<file path="config.mk">
export PLATFORM = ihp-sg13g2
export DESIGN_NAME = greater_run_tracker_flat
export DESIGN_NICKNAME = d
export VERILOG_FILES = /design/src/rtl/greater_run_if.sv /design/src/rtl/greater_run_tracker.sv /design/src/flat_wrapper.sv
export SDC_FILE = /design/constraint.sdc
export NUM_CORES = 1
export LEC_CHECK = 0
export BUFFER_PORTS_ARGS = -buffer_cell sg13g2_buf_2
export CELL_PAD_IN_SITES_DETAIL_PLACEMENT = 2
export CELL_PAD_IN_SITES_GLOBAL_PLACEMENT = 2
export CORE_ASPECT_RATIO = 1.1
export CORE_UTILIZATION = 30
export CTS_BUF_LIST = sg13g2_buf_4 sg13g2_buf_8
export DETAILED_ROUTE_END_ITERATION = 12
export HOLD_SLACK_MARGIN = 0.06
export PLACE_DENSITY = 0.64
export SYNTH_ARGS = -nofsm -noshare
export SYNTH_HDL_FRONTEND = slang
export SYNTH_SLANG_ARGS = --single-unit
</file>
<file path="constraint.sdc">
create_clock -name clk -period 2.3 [get_ports clk]
set_input_delay 0.115 -clock clk [delete_from_list [all_inputs] [get_ports clk]]
set_output_delay 0.115 -clock clk [all_outputs]
set_load 0.005 [all_outputs]
</file>
<file path="src/rtl/greater_run_if.sv">
// Sample/record bus between the counter-comparator pair, the run tracker and its consumer.
interface greater_run_if #(
    parameter int LEN_W = 8
) ();
    logic             sample_en;
    logic             greater;
    logic [7:0]       value;
    logic             clr;
    logic             rec_ready;
    logic             rec_valid;
    logic [7:0]       rec_start;
    logic [LEN_W-1:0] rec_len;
    logic             busy;
    logic             drop;

    modport master (
        output sample_en, greater, value, clr, rec_ready,
        input  rec_valid, rec_start, rec_len, busy, drop
    );

    modport slave (
        input  sample_en, greater, value, clr, rec_ready,
        output rec_valid, rec_start, rec_len, busy, drop
    );
endinterface

</file>
<file path="src/rtl/greater_run_tracker.sv">
// Measures runs of consecutive greater=1 samples and queues {start, length}
// records in a small FIFO with a sticky drop flag for overflow.
module greater_run_tracker #(
    parameter int DEPTH = 4,
    parameter int LEN_W = 8
) (
    input  logic          clk,
    input  logic          Reset,
    greater_run_if.slave  bus
);
    localparam int AW = $clog2(DEPTH);
    localparam int CW = AW + 1;

    typedef enum logic {IDLE, RUN} state_t;

    state_t           state_q, state_d;
    logic [7:0]       start_q, start_d;
    logic [LEN_W-1:0] len_q, len_d;
    logic             push;

    logic [7:0]       mem_start_q [DEPTH];
    logic [LEN_W-1:0] mem_len_q   [DEPTH];
    logic [AW-1:0]    wr_ptr_q, rd_ptr_q;
    logic [CW-1:0]    count_q;
    logic             drop_q;
    logic             full, pop, push_ok, drop_set;

    always_comb begin
        state_d = state_q;
        start_d = start_q;
        len_d   = len_q;
        push    = 1'b0;
        if (bus.sample_en) begin
            case (state_q)
                IDLE: if (bus.greater) begin
                    state_d = RUN;
                    start_d = bus.value;
                    len_d   = LEN_W'(1);
                end
                RUN: begin
                    if (bus.greater) begin
                        // Saturated runs keep going; only greater=0 ends a run.
                        if (len_q != '1) len_d = len_q + 1'b1;
                    end else begin
                        push    = 1'b1;
                        state_d = IDLE;
                    end
                end
                default: state_d = IDLE;
            endcase
        end
    end

    always_comb begin
        full     = (count_q == CW'(DEPTH));
        pop      = (count_q != '0) && bus.rec_ready && !bus.clr;
        // When full, a simultaneous pop frees the slot the push lands in.
        push_ok  = push && !bus.clr && (!full || pop);
        drop_set = push && !bus.clr && full && !pop;
    end

    always_ff @(posedge clk or negedge Reset) begin
        if (!Reset) begin
            state_q  <= IDLE;
            start_q  <= '0;
            len_q    <= '0;
            wr_ptr_q <= '0;
            rd_ptr_q <= '0;
            count_q  <= '0;
            drop_q   <= 1'b0;
            for (int i = 0; i < DEPTH; i++) begin
                mem_start_q[i] <= '0;
                mem_len_q[i]   <= '0;
            end
        end else if (bus.clr) begin
            state_q  <= IDLE;
            start_q  <= '0;
            len_q    <= '0;
            wr_ptr_q <= '0;
            rd_ptr_q <= '0;
            count_q  <= '0;
            drop_q   <= 1'b0;
        end else begin
            state_q <= state_d;
            start_q <= start_d;
            len_q   <= len_d;
            if (push_ok) begin
                mem_start_q[wr_ptr_q] <= start_q;
                mem_len_q[wr_ptr_q]   <= len_q;
                wr_ptr_q              <= wr_ptr_q + 1'b1;
            end
            if (pop) rd_ptr_q <= rd_ptr_q + 1'b1;
            case ({push_ok, pop})
                2'b10:   count_q <= count_q + 1'b1;
                2'b01:   count_q <= count_q - 1'b1;
                default: count_q <= count_q;
            endcase
            drop_q <= drop_q | drop_set;
        end
    end

    assign bus.rec_valid = (count_q != '0);
    assign bus.rec_start = mem_start_q[rd_ptr_q];
    assign bus.rec_len   = mem_len_q[rd_ptr_q];
    assign bus.busy      = (state_q == RUN);
    assign bus.drop      = drop_q;
endmodule

</file>
<file path="src/flat_wrapper.sv">
// flat-port wrapper written by rule: the top's interface ports become plain ports
module greater_run_tracker_flat 
#(
    parameter int DEPTH = 4,
    parameter int LEN_W = 8
)
  (clk, Reset, bus_sample_en, bus_greater, bus_value, bus_clr, bus_rec_ready, bus_rec_valid, bus_rec_start, bus_rec_len, bus_busy, bus_drop);
  greater_run_if #(.LEN_W(LEN_W)) bus_i ();
  input  logic clk;
  input  logic Reset;
  input wire logic [$bits(bus_i.sample_en)-1:0] bus_sample_en;
  input wire logic [$bits(bus_i.greater)-1:0] bus_greater;
  input wire logic [$bits(bus_i.value)-1:0] bus_value;
  input wire logic [$bits(bus_i.clr)-1:0] bus_clr;
  input wire logic [$bits(bus_i.rec_ready)-1:0] bus_rec_ready;
  output wire logic [$bits(bus_i.rec_valid)-1:0] bus_rec_valid;
  output wire logic [$bits(bus_i.rec_start)-1:0] bus_rec_start;
  output wire logic [$bits(bus_i.rec_len)-1:0] bus_rec_len;
  output wire logic [$bits(bus_i.busy)-1:0] bus_busy;
  output wire logic [$bits(bus_i.drop)-1:0] bus_drop;
  assign bus_i.sample_en = bus_sample_en;
  assign bus_i.greater = bus_greater;
  assign bus_i.value = bus_value;
  assign bus_i.clr = bus_clr;
  assign bus_i.rec_ready = bus_rec_ready;
  assign bus_rec_valid = bus_i.rec_valid;
  assign bus_rec_start = bus_i.rec_start;
  assign bus_rec_len = bus_i.rec_len;
  assign bus_busy = bus_i.busy;
  assign bus_drop = bus_i.drop;
  greater_run_tracker #(.DEPTH(DEPTH), .LEN_W(LEN_W)) u_core (.clk(clk), .Reset(Reset), .bus(bus_i));
endmodule
</file>
[Yosys cells after proc, flatten, opt, wreduce, memory -nomap -nowiden]
Cells that the tools add are included.
Word-level totals
  flip-flop bits (word level): 89
  input bits: 14
  output and inout port bits: 19
  logic and storage cells: 89
Operators by class
  add/subtract/negate cells: 5
  $lt $le $gt $ge: 3
  equal/unequal tests: 8
  multiplexer cells: 33
  bitwise logic cells: 5
  reductions and logical operators: 20
Operators by type and width (number)
  two-way mux 8 bit: 14
  bitwise mux 32 bit: 2
  binary-select mux 8 bit (select 2 bit): 2
  demux 8 bit (select 2 bit): 1
  case mux 8 bit (2 select lines): 1
  inequality test 3 bit (second input constant): 3
  adder 8 x 1 -> 8 bit (second input constant): 1
  two-way mux 2 bit: 4
  inequality test 8 bit (second input constant): 1
  nonzero test 2 bit: 4
  logical AND 1 bit: 7
  two-way mux 1 bit: 7
  greater-or-equal comparator 3 bit (second input constant): 2
  inverter 2 -> 3 bit: 2
  case mux 3 bit (2 select lines): 1
  nonzero test 3 bit: 2
  adder 2 x 1 -> 2 bit (second input constant): 2
  AND reduction 4 bit: 1
  adder 3 x 1 -> 3 bit (second input constant): 1
  == test 3 bit (second input constant): 1
  zero test 1 bit: 3
  less-than comparator 3 x 1 -> 1 bit (second input constant): 1
  two-way mux 3 bit: 1
  AND reduction 3 bit: 1
  8 further kinds: 9

[Depth between registers and ports, before layout]
Gate-level depths: netlist of run 1.
  depth in word-level cells: 8
  gate-level depth with buffers: 8

[Least setup slack after synthesis of run 1]
No wires, ideal clock.
  path kind: reg-to-reg
  start: register u_core.state_q, in the netlist u_core.bus.busy
  end: register u_core.mem_len_q[16] (netlist name)
  library setup time: 118 ps
  arrival: 1087 ps
  data required time: 2182 ps
  path slack: 1095 ps
  stages on the path, launching flop included: 8
  clock period less this slack: 1205 ps
  path through: dfrbpq_1 > nor2b_2 > nand3b_1 > nor2_2 > nand3b_1 > buf_4 > buf_8 > mux2_1
On the way
  cells in the longest elaborated chain, start to end: 5
RTL lines
  from (decl): line greater_run_tracker.sv:16  | state_t state_q, state_d;
  from (signal assigned): line greater_run_tracker.sv:84  | state_q <= state_d;
  two-way mux 1 bit: line greater_run_tracker.sv:34  | case (state_q)
  two-way mux 1 bit: line greater_run_tracker.sv:33  | if (bus.sample_en) begin
  logical AND 1 bit (2 in a row): line greater_run_tracker.sv:58  | push_ok = push && !bus.clr && (!full || pop);
  AND reduction 2 bit (no line)
  to (signal, indexed assignment): line greater_run_tracker.sv:89  | mem_len_q[wr_ptr_q] <= len_q;
  to (decl): line greater_run_tracker.sv:22  | logic [LEN_W-1:0] mem_len_q [DEPTH];
Every way passes these cells.
A chain may end at the register's enable or synchronous reset.

[Final worst setup path of run 1]
  start: input bus_clr
  end: register u_core.mem_start_q[18] (netlist name)
On the way
  cells in the longest elaborated chain, start to end: 5
  elaborated cells between the ends (all ways): 7
  classes of those cells: bitwise: 1; reduce/logical: 6
RTL lines
  from (decl): line flat_wrapper.sv:14  | input wire logic [$bits(bus_i.clr)-1:0] bus_clr;
  zero test 1 bit: line greater_run_tracker.sv:56, greater_run_tracker.sv:58
  logical AND 1 bit: line greater_run_tracker.sv:56  | pop = (count_q != '0) && bus.rec_ready && !bus.clr;
  logical OR 1 bit: line greater_run_tracker.sv:58
  logical AND 1 bit: line greater_run_tracker.sv:58
  AND reduction 2 bit (no line) *
  to (signal, indexed assignment): line greater_run_tracker.sv:88  | mem_start_q[wr_ptr_q] <= start_q;
  to (decl): line greater_run_tracker.sv:21  | logic [7:0] mem_start_q [DEPTH];
Every way passes the cells marked *; elsewhere a longest branch is shown, timed or not.

==> key figures, run 1 <==
Clocking
  • Clock Latency Late Sink: 0.23 ns
  • H-tree levels: 4
  • CTS tree: done
  • Clock transition at path regs: 0.03 ns
  • Total CTS buffers: 17
  • Clk buf depth: 2
  • Clk sinks: 89
  • Root buffer cell: buf_8

Worst hold path
  • Min-delay src: bus_value[5]
  • Worst hold path type: in -> reg

Worst setup path
  • WP data arrival: 1.71 ns
  • Startpoint type of the worst setup path: input port
  • Crit path max fanout: 8
  • Worst path cell trace: dlygate4sd3_1, buf_2, nor2b_2, nand3b_1, nor2_2, nand3b_1, buf_1, mux2_1
  • Worst setup EP type: flip-flop
  • Worst EP required: 2.40 ns
  • Most used cell, CP: nand3b_1
  • RR Startpoint: u_core.bus.busy
  • CP Class: in -> reg
  • Crit path from: bus_clr
  • Slowest stage delay, CP: 0.36 ns
  • Worst path slowest cell: dlygate4sd3_1

Placed design
  • Placed Cells incl. Taps: 346
  • GPL Wtd Cong: 0.472
  • I/O Buffers: 32
  • DP HPWL: 9660 um

Die
  • Core area: 24300 um^2
  • I/O pin count: 33
  • Height of the die: 200 um
  • Die width: 185 um
  • Initial core utilization: 30.5%
  • Die area: 36900 um^2
  • Row cnt: 43
  • # Taps: 0

Yosys
  • Synth Flop Type: dfrbpq_1
  • Synth Cell Area: 7400 um^2
  • Synth top area share: 59.0%
  • Ranking of synthesized cells by area: dfrbpq_1, mux2_1, mux4_1, nand2_1, a21oi_1
  • Mux contribution to synthesized area: 24.4%
  • Post-synthesis compound-gate area fraction: 3.53%
  • Largest area contributor in the netlist: dfrbpq_1
  • Seq cells post-synth: 89
  • Top-count cell post-synth: dfrbpq_1
  • Main combinational cell family by area after synthesis: multiplexers
  • Share of the yosys chip area belonging to registers: 59.0%
  • Syn_nets: 314
  • Post-Syn Instances: 300
  • Area share of and/or/nand/nor cells after synthesis: 8.44%
  • Yosys warns: 1
  • Post-synthesis cell type count: 28
  • Syn Area/Cell: 24.7 um^2
  • XOR/XNOR share of the synthesized area: 0.785%
  • Top cells by count, synth: dfrbpq_1, mux2_1, nand2_1

Run status
  • Failing checks: max-fanout violations
  • Run status: finished with violations

Final layout
  • N_diodes: 0
  • Layout area overhead: 11.1%
  • Post-layout nets: 384
  • Ratio of cells with drive above 1 in the final layout: 14.9%
  • Fin cells: 375

Power and ir drop
  • Worst vdd ir: 5.88 mV
  • Logic pwr share: 3.7%
  • Switch Pwr: 0.473 mW
  • Clock group share of total power: 29.6%
  • P_int: 2.73 mW
  • Sequential Power Share: 66.7%
  • Switching portion of total power: 14.8%
  • Pwr dens: 390 nW/um^2
  • Leak: 1040 nW

Detailed routing
  • Drt drc: 0
  • Mean number of vias per cell: 6.77
  • DR WL Metal3: 6000 um
  • WL/cell: 35.5 um
  • Metal2 wire length: 7280 um
  • Final WL: 13300 um
  • 1st-pass router iterations: 4
  • Metal4 WL: 42 um
  • Drt initial violations: 87
  • Total number of vias: 2537
  • Antenna-violating nets left: 0

GRT
  • GRT Util Overall: 5.19%
  • Vias in the first global route: 2965
  • Initial antenna violation count: 0
  • First-pass GRT wire length: 21300 um
  • Grt ovf: 0
  • Largest net degree at the start of global routing: 17

STA
  • Hold_ws: 0.0759 ns
  • Rel. slew slack: 86.3%
  • Final TNS setup: 0 ns
  • Fin Clk Skew: 0.00303 ns
  • Crit path time final: 1.61 ns
  • Worst Tran Pin Value: 0.343 ns
  • Final Hold Violating Endpoints: 0
  • RSZ-0062 raised after global routing: false
  • Max-fanout violation count: 1
  • Max Slew Vio Count: 0
  • Peak Freq: 622 MHz
  • Final worst-path cycle share: 69.9%
  • Setup violations, final: 0

Flow run
  • Max-cap violations: 0
## critical path, delay by kind of cell
family / cells / cell delay [ns]
buf+inv: 3 / 0.73
mux: 1 / 0.20
simple gates: 4 / 0.68
## repair_timing
action | in CTS | in global routing
setup buffers | 0 | 0
gates resized for setup | 0 | 0
setup endpoints to repair | 0 | 0
hold buffers | 4 | 1
hold endpoints to repair | 4 | 1
## sequential cells by signal, summed over array words and instances, names as in the netlist
signal              count
u_core.bus.busy         1
u_core.wr_ptr_q         2
u_core.rd_ptr_q         2
u_core.mem_start_q     32
u_core.count_q          3
u_core.mem_len_q       32
u_core.len_q            8
u_core.bus.drop         1
u_core.start_q          8
## metal layers
| layer | GRT usage, % | up-vias | part of all wire, % |
|---|---|---|---|
| Metal5 | 0 | - | 0 |
| Metal2 | 13.0 | 1204 | 55 |
| Metal4 | 0 | 0 | 0.32 |
| Metal1 | - | 1321 | - |
| Metal3 | 8.27 | 12 | 45 |
## power by group through the flow
| stage | registers (mW) | logic, mW | clock network, mW |
|---|---|---|---|
| floorplan | 2.15 | 0.0593 | 0 |
| global placement | 2.16 | 0.114 | 0 |
| detailed placement | 2.16 | 0.116 | 0 |
| CTS | 2.14 | 0.121 | 0.966 |
| global route | 2.14 | 0.133 | 1.02 |
| finish | 2.14 | 0.119 | 0.948 |
## final cells by class
cell class | count | area [um^2]
inverters | 12 | 65.3
clock inverters | 7 | 38.1
clock buffers | 17 | 401
flip-flops and latches | 89 | 4360
fillers | 1579 | 16100
repair buffers | 68 | 599
multi-input cells | 182 | 2750
## cells in the final DEF, fill, tap and decap left out, types with 7 or more instances in the layout
cell type  synthesis  routed
buf_1              8      30
a21oi_1           15      15
mux4_1            16      16
inv_1             12      19
o21ai_1            7       7
nor2_1            10      10
dfrbpq_1          89      89
buf_2              1      33
buf_8              4      17
nand3_1            9       9
nor3_1             8       8
nand2_1           20      20
mux2_1            66      66
## path summary, 6_finish.rpt
| kind | slack [ns] | cells past startpoint | endpoint |
|---|---|---|---|
| worst max register to register | 0.75 | 6 | u_core.mem_start_q[18] |
| worst max-delay path | 0.69 | 8 | u_core.mem_start_q[18] |
| max in group asynchronous | 1.41 | 4 | u_core.start_q[4] |
| worst min register to register | 0.30 | 2 | u_core.bus.drop |
| worst min-delay path | 0.08 | 3 | u_core.start_q[5] |
| min in group asynchronous | 0.15 | 1 | u_core.mem_len_q[0] |
## per-stage QoR
stage               util [%]  total power [mW]  area, um^2  setup slack, ns
CTS                     33.8              3.22        8200            0.652
finish                  33.9              3.20        8210            0.692
detailed placement      31.7              2.27        7690            0.702
global placement        31.7              2.27        7690            0.744
floorplan                  -              2.21        7400             1.09
global route            33.9              3.29        8210            0.543
## kinds of logic (layout without fill, tap and decap cells)
| group | after synthesis | after routing |
|---|---|---|
| AOI/OAI and AO/OA | 27 | 27 |
| xor gates and xnor gates | 4 | 4 |
| buffers and inverters | 29 | 104 |
| DFF | 89 | 89 |
| muxes | 82 | 82 |
| and+or+nand+nor | 69 | 69 |
No activity file was read; power rests on OpenSTA's default activity.
==> run 2, diff against run 1 <==
==> constraint.sdc (replaced) <==
create_clock -name clk -period 1.5 [get_ports clk]
set_input_delay 0.075 -clock clk [delete_from_list [all_inputs] [get_ports clk]]
set_output_delay 0.075 -clock clk [all_outputs]
set_load 0.005 [all_outputs]
==> run 2 against run 1 <==
  * The flow still finishes with violations (max-fanout violations)
  * Sequential share of layout area fell by 1.6 points
  * Combinational power rose by 64%
  * Power rose by 54%
  * Final area rose by 3.2%
  * Die area did not move
  * Final cell count rose by 6.1%
  * Critical endpoint is now u_core.mem_len_q[20]
  * Highest routed layer unchanged
==> key figures, run 2 (synthesized netlist as in run 1, its figures left out) <==
Run status
  • Run status: finished with violations
  • Failing checks: max-fanout violations

Clocking
  • Root buffer cell: buf_8
  • Clock transition at path regs: 0.03 ns (about the same)
  • Clk buf depth: 2 (unchanged)
  • Clk sinks: 89 (unchanged)
  • CTS tree: done
  • Clock Latency Late Sink: 0.23 ns (about the same)
  • Total CTS buffers: 17 (unchanged)
  • H-tree levels: 4 (unchanged)

STA
  • Max Slew Vio Count: 0 (unchanged)
  • Fin Clk Skew: 0.00823 ns (+0.00520 ns)
  • Crit path time final: 1.38 ns
  • Worst Tran Pin Value: 0.342 ns (-0.00102 ns)
  • Final TNS setup: 0 ns (unchanged)
  • Setup violations, final: 0 (unchanged)
  • Rel. slew slack: 86.4% (about the same)
  • Final Hold Violating Endpoints: 0 (unchanged)
  • Max-fanout violation count: 1 (unchanged)
  • Final worst-path cycle share: 91.7%
  • Peak Freq: 727 MHz

Die
  • I/O pin count: 33 (unchanged)
  • Initial core utilization: 30.5% (unchanged)
  • Die width: 185 um (unchanged)
  • Core area: 24300 um^2 (unchanged)
  • Height of the die: 200 um (unchanged)
  • Die area: 36900 um^2 (unchanged)
  • # Taps: 0 (unchanged)
  • Row cnt: 43 (unchanged)

Worst hold path
  • Worst hold path type: in -> reg

Power and ir drop
  • Leak: 1020 nW (-1.5%)
  • Worst vdd ir: 5.20 mV (-11%)
  • Pwr dens: 580 nW/um^2 (+49%)

Final layout
  • Layout area overhead: 14.6%
  • Ratio of cells with drive above 1 in the final layout: 17.1% (+2.2 points)
  • Post-layout utilization of the core: 34.9% (+1.1 points)
  • Top Registers: u_core.mem_len_q x32, u_core.mem_start_q x32
  • Post-layout nets: 407 (+6.0%)
  • Fin cells: 398 (+6.1%)
  • Most common cell after layout, fill and taps aside: dfrbpq_1
  • Most frequent cells in the layout: dfrbpq_1, mux2_1, buf_2
  • N_diodes: 0 (unchanged)

Worst setup path
  • CP Class: reg -> reg
  • Worst EP required: 1.61 ns (-0.79 ns)
  • WP data arrival: 1.48 ns (-0.23 ns)
  • Crit path max fanout: 8 (unchanged)
  • Startpoint type of the worst setup path: flip-flop
  • Worst setup EP type: flip-flop

Placed design
  • I/O Buffers: 32 (unchanged)
  • Placed Cells incl. Taps: 359 (+3.8%)
  • DP HPWL: 10300 um (+6.1%)
  • GPL Wtd Cong: 0.466 (-1.3%)

Flow run
  • Max-cap violations: 0 (unchanged)

Detailed routing
  • Drt initial violations: 128 (+47%)
  • Total number of vias: 2651 (+4.5%)
  • Antenna-violating nets left: 0 (unchanged)
  • WL/cell: 34.5 um (-2.9%)
  • Final WL: 13700 um (+3.1%)
  • Drt drc: 0 (unchanged)
  • Mean number of vias per cell: 6.66 (-1.5%)
  • 1st-pass router iterations: 4 (unchanged)

GRT
  • Initial antenna violation count: 0 (unchanged)
  • GRT Util Overall: 5.27% (+0.075 points)
  • Grt ovf: 0 (unchanged)
  • First-pass GRT wire length: 21600 um (+1.1%)
  • Largest net degree at the start of global routing: 17 (unchanged)
  • Vias in the first global route: 3017 (+1.8%)
-- run 2: cell count changes in the layout (fill, tap and decap cells not counted) --
cell,before,now
buf_1,30,37
buf_2,33,38
dlygate4sd3_1,5,9
buf_4,0,7
-- run 2: layer usage --
metal | global-route usage, % | routed length (um) | vias up
Metal5 | 0 | 0 | -
Metal2 | 13.5 | 7630 | 1273
Metal3 | 8.10 | 6000 | 15
Metal4 | 0 | 102 | 0
Metal1 | - | - | 1363
-- run 2: final cells by class --
cell class | count | area [um^2]
multi-input combinational | 182 | 2750
inverter | 12 | 65.3
clock inverter | 7 | 38.1
timing repair buffer | 91 | 862
clock buffer | 17 | 401
fill | 1576 | 15800
sequential | 89 | 4360
-- run 2: report_power, final --
| group | switching, mW | internal, mW | total [mW] |
|---|---|---|---|
| clock | 0.609 | 0.839 | 1.45 |
| combinational | 0.0945 | 0.100 | 0.195 |
| sequential | 0.0196 | 3.25 | 3.27 |
| total | 0.723 | 4.19 | 4.92 |
-- run 2: worst paths after layout --
path | cells past startpoint | slack (ns) | endpoint | start
max in group asynchronous | 3 | 0.89 | u_core.mem_start_q[2] | Reset
worst max register to register | 7 | 0.12 | u_core.mem_len_q[20] | u_core.bus.busy
min in group asynchronous | 2 | 0.23 | u_core.len_q[2] | Reset
worst max-delay path | 7 | 0.12 | u_core.mem_len_q[20] | u_core.bus.busy
worst min-delay path | 3 | 0.09 | u_core.len_q[0] | bus_greater
worst min register to register | 2 | 0.29 | u_core.bus.drop | u_core.bus.drop
-- run 2: stage by stage --
step | hold slack (ns) | setup slack [ns] | cell area [um^2] | power (mW)
3_5_place_dp | 0.257 | 0.0667 | 7810 | 3.49
4_1_cts | 0.0763 | 0.0455 | 8400 | 4.95
3_3_place_gp | 0.253 | 0.111 | 7810 | 3.49
2_1_floorplan | 0.172 | 0.295 | 7400 | 3.39
5_1_grt | 0.0811 | -0.00380 | 8480 | 5.07
6_report | 0.0946 | 0.124 | 8480 | 4.92
-- run 2: repair_timing --
item,in CTS,in global routing
hold buffers,9,0
setup endpoints to repair,0,56
endpoints found under the hold margin,9,0
resized for setup,0,7
setup buffers,0,6
-- run 2: worst max-delay path, stage by stage, from the launching register on --
cell and delay, ns:
dfrbpq_1 0.19, buf_1 0.12, nor2b_2 0.14, nand3b_1 0.15
nor2_2 0.13, nand3b_1 0.17, buf_2 0.19, mux2_1 0.16
==> run 3, diff against run 2 <==
==> constraint.sdc (replaced) <==
create_clock -name clk -period 1.7 [get_ports clk]
set_input_delay 0.085 -clock clk [delete_from_list [all_inputs] [get_ports clk]]
set_output_delay 0.085 -clock clk [all_outputs]
set_load 0.005 [all_outputs]
==> run 3 against run 2 <==
  * Sequential share of layout area increased by 0.67 points
  * Maximum frequency decreased by 8.2%
  * Final area decreased by 1.3%
  * Clock power decreased by 12%
  * Clock-buffer cell count unchanged
  * Worst setup slack improved by 0.077 ns
  * Non-clock buffer count decreased by 11
  * Highest routed layer unchanged
  * Final cell count decreased by 2.8%
  * The flow still finishes with violations (max-fanout violations)
  * Combinational power decreased by 13%
==> key figures, run 3 (synthesized netlist as in run 1, its figures left out) <==
Power and ir drop
  • Worst vdd ir: 20.0 mV (+280%)
  • Clock group share of total power: 29.4% (about the same)
  • Leak: 1030 nW (+0.69%)
  • Logic pwr share: 3.9% (about the same)
  • Sequential Power Share: 66.7% (about the same)
  • Switching portion of total power: 14.6% (-0.073 points)
  • Pwr dens: 518 nW/um^2 (-11%)
  • Switch Pwr: 0.634 mW (-12%)
  • P_int: 3.70 mW (-12%)

Detailed routing
  • DR WL Metal3: 5960 um (-0.73%)
  • Mean number of vias per cell: 6.74 (+1.1%)
  • 1st-pass router iterations: 4 (unchanged)
  • Antenna-violating nets left: 0 (unchanged)
  • WL/cell: 34.9 um (+1.3%)
  • Drt drc: 0 (unchanged)
  • Drt initial violations: 136 (+6.3%)
  • Final WL: 13500 um (-1.5%)
  • Metal4 WL: 65 um (-36%)
  • Total number of vias: 2607 (-1.7%)
  • Metal2 wire length: 7500 um (-1.7%)

Final layout
  • N_diodes: 0 (unchanged)
  • Ratio of cells with drive above 1 in the final layout: 16.0% (-1.1 points)
  • Fill count: 1576 (unchanged)
  • Most frequent cells in the layout: dfrbpq_1, mux2_1, buf_2
  • Top Registers: u_core.mem_len_q x32, u_core.mem_start_q x32
  • Most common cell after layout, fill and taps aside: dfrbpq_1
  • Post-layout nets: 396 (-2.7%)
  • Layout area overhead: 13.2%

Die
  • Initial core utilization: 30.5% (unchanged)
  • Row cnt: 43 (unchanged)
  • Die width: 185 um (unchanged)
  • # Taps: 0 (unchanged)
  • Core area: 24300 um^2 (unchanged)
  • I/O pin count: 33 (unchanged)
  • Die area: 36900 um^2 (unchanged)
  • Height of the die: 200 um (unchanged)

Worst hold path
  • Worst hold path type: in -> reg

STA
  • Peak Freq: 667 MHz (-8.2%)
  • Setup violations, final: 0 (unchanged)
  • Final worst-path cycle share: 88.2% (-3.5 points)
  • Rel. slew slack: 85.1% (-1.3 points)
  • Max Slew Vio Count: 0 (unchanged)
  • Hold_ws: 0.0851 ns (-0.00954 ns)
  • Max-fanout violation count: 1 (unchanged)
  • Final TNS setup: 0 ns (unchanged)
  • Final WS setup: 0.200 ns (+0.0765 ns)
  • Fin Clk Skew: 0.00728 ns (-0.000945 ns)
  • Crit path time final: 1.50 ns (+0.123 ns)
  • Final Hold Violating Endpoints: 0 (unchanged)
  • Worst Tran Pin Value: 0.374 ns (+0.0323 ns)
  • RSZ-0062 raised after global routing: false

Placed design
  • I/O Buffers: 32 (unchanged)
  • GPL Wtd Cong: 0.470 (+0.86%)
  • Pre-CTS WS: 0.104 ns (+0.0373 ns)
  • DP HPWL: 9850 um (-3.9%)

Clocking
  • H-tree levels: 4 (unchanged)
  • CTS tree: done
  • Clk sinks: 89 (unchanged)
  • Root buffer cell: buf_8
  • Total CTS buffers: 17 (unchanged)
  • Clk buf depth: 2 (unchanged)
  • Clock Latency Late Sink: 0.23 ns (about the same)
  • Post_cts resized: 0 (unchanged)
  • Clock transition at path regs: 0.03 ns (about the same)

Worst setup path
  • Worst setup EP type: flip-flop
  • Worst EP required: 1.81 ns (+0.20 ns)
  • CP Class: reg -> reg
  • WP data arrival: 1.61 ns (+0.13 ns)
  • Startpoint type of the worst setup path: flip-flop
  • Crit path max fanout: 8 (unchanged)

Run status
  • Failing checks: max-fanout violations
  • Run status: finished with violations

GRT
  • First-pass GRT wire length: 21500 um (-0.20%)
  • GRT Util Overall: 5.28% (+0.013 points)
  • Initial antenna violation count: 0 (unchanged)
  • Grt ovf: 0 (unchanged)
  • Vias in the first global route: 3038 (+0.70%)
  • Largest net degree at the start of global routing: 17 (unchanged)

Flow run
  • Max-cap violations: 0 (unchanged)
run 3: cell count changes in the layout (fill, tap and decap cells not counted):
cell   before  now
buf_1      37   32
buf_2      38   37
buf_4       7    1
buf_8      17   18
run 3: worst max-delay path, stage by stage (launching register included):
cell and delay [ns]:
dfrbpq_1 0.24, nor2b_2 0.14, nand3b_1 0.16, nor2_2 0.14, nand3_1 0.35, buf_4 0.21
mux2_1 0.14
run 3: worst paths after layout:
kind,start,end,slack [ns],depth (start not counted)
max reg2reg,u_core.bus.busy,u_core.mem_len_q[15],0.20,6
min,bus_sample_en,u_core.len_q[0],0.09,3
max in group asynchronous,Reset,u_core.mem_start_q[14],0.99,4
min reg2reg,u_core.bus.drop,u_core.bus.drop,0.29,2
max,u_core.bus.busy,u_core.mem_len_q[15],0.20,6
min in group asynchronous,Reset,u_core.len_q[3],0.11,1
run 3: metrics by stage:
stage / cell area (um^2) / power (mW) / util [%] / instances
after CTS: 8340 / 4.37 / 34.4 / 385
after global routing: 8370 / 4.46 / 34.5 / 387
final: 8370 / 4.33 / 34.5 / 387
after floorplan: 7400 / 2.99 / - / 300
after global placement: 7750 / 3.08 / 31.9 / 352
after detailed placement: 7750 / 3.08 / 31.9 / 352
run 3: layout make-up:
type,count,area [um^2],area share (%)
flip-flops and latches,89,4360,52.1
multi-input cells,182,2750,32.9
repair buffers,80,753,9.00
clock buffers,17,401,4.79
inverters,12,65.3,0.781
clock inverters,7,38.1,0.455
run 3: power by group through the flow:
stage          Combinational [mW]  Clock (mW)  Sequential (mW)
2_1_floorplan              0.0802           0             2.91
3_3_place_gp                0.158           0             2.92
3_5_place_dp                0.161           0             2.92
4_1_cts                     0.174        1.30             2.89
5_1_grt                     0.188        1.38             2.89
6_report                    0.169        1.28             2.89
run 3: per-layer routing:
metal   global-route usage [%]  vias to the layer above  share of wire [%]
Metal4                       0                        0               0.48
Metal2                    13.1                     1250                 55
Metal3                    8.48                       12                 44
Metal5                       0                        -                  0
Metal1                       -                     1345                  -
run 3: timing repair:
action,4_1_cts,5_1_grt
setup buffers,0,2
endpoints found under the setup margin,0,9
hold endpoints to repair,12,0
hold buffers,9,0
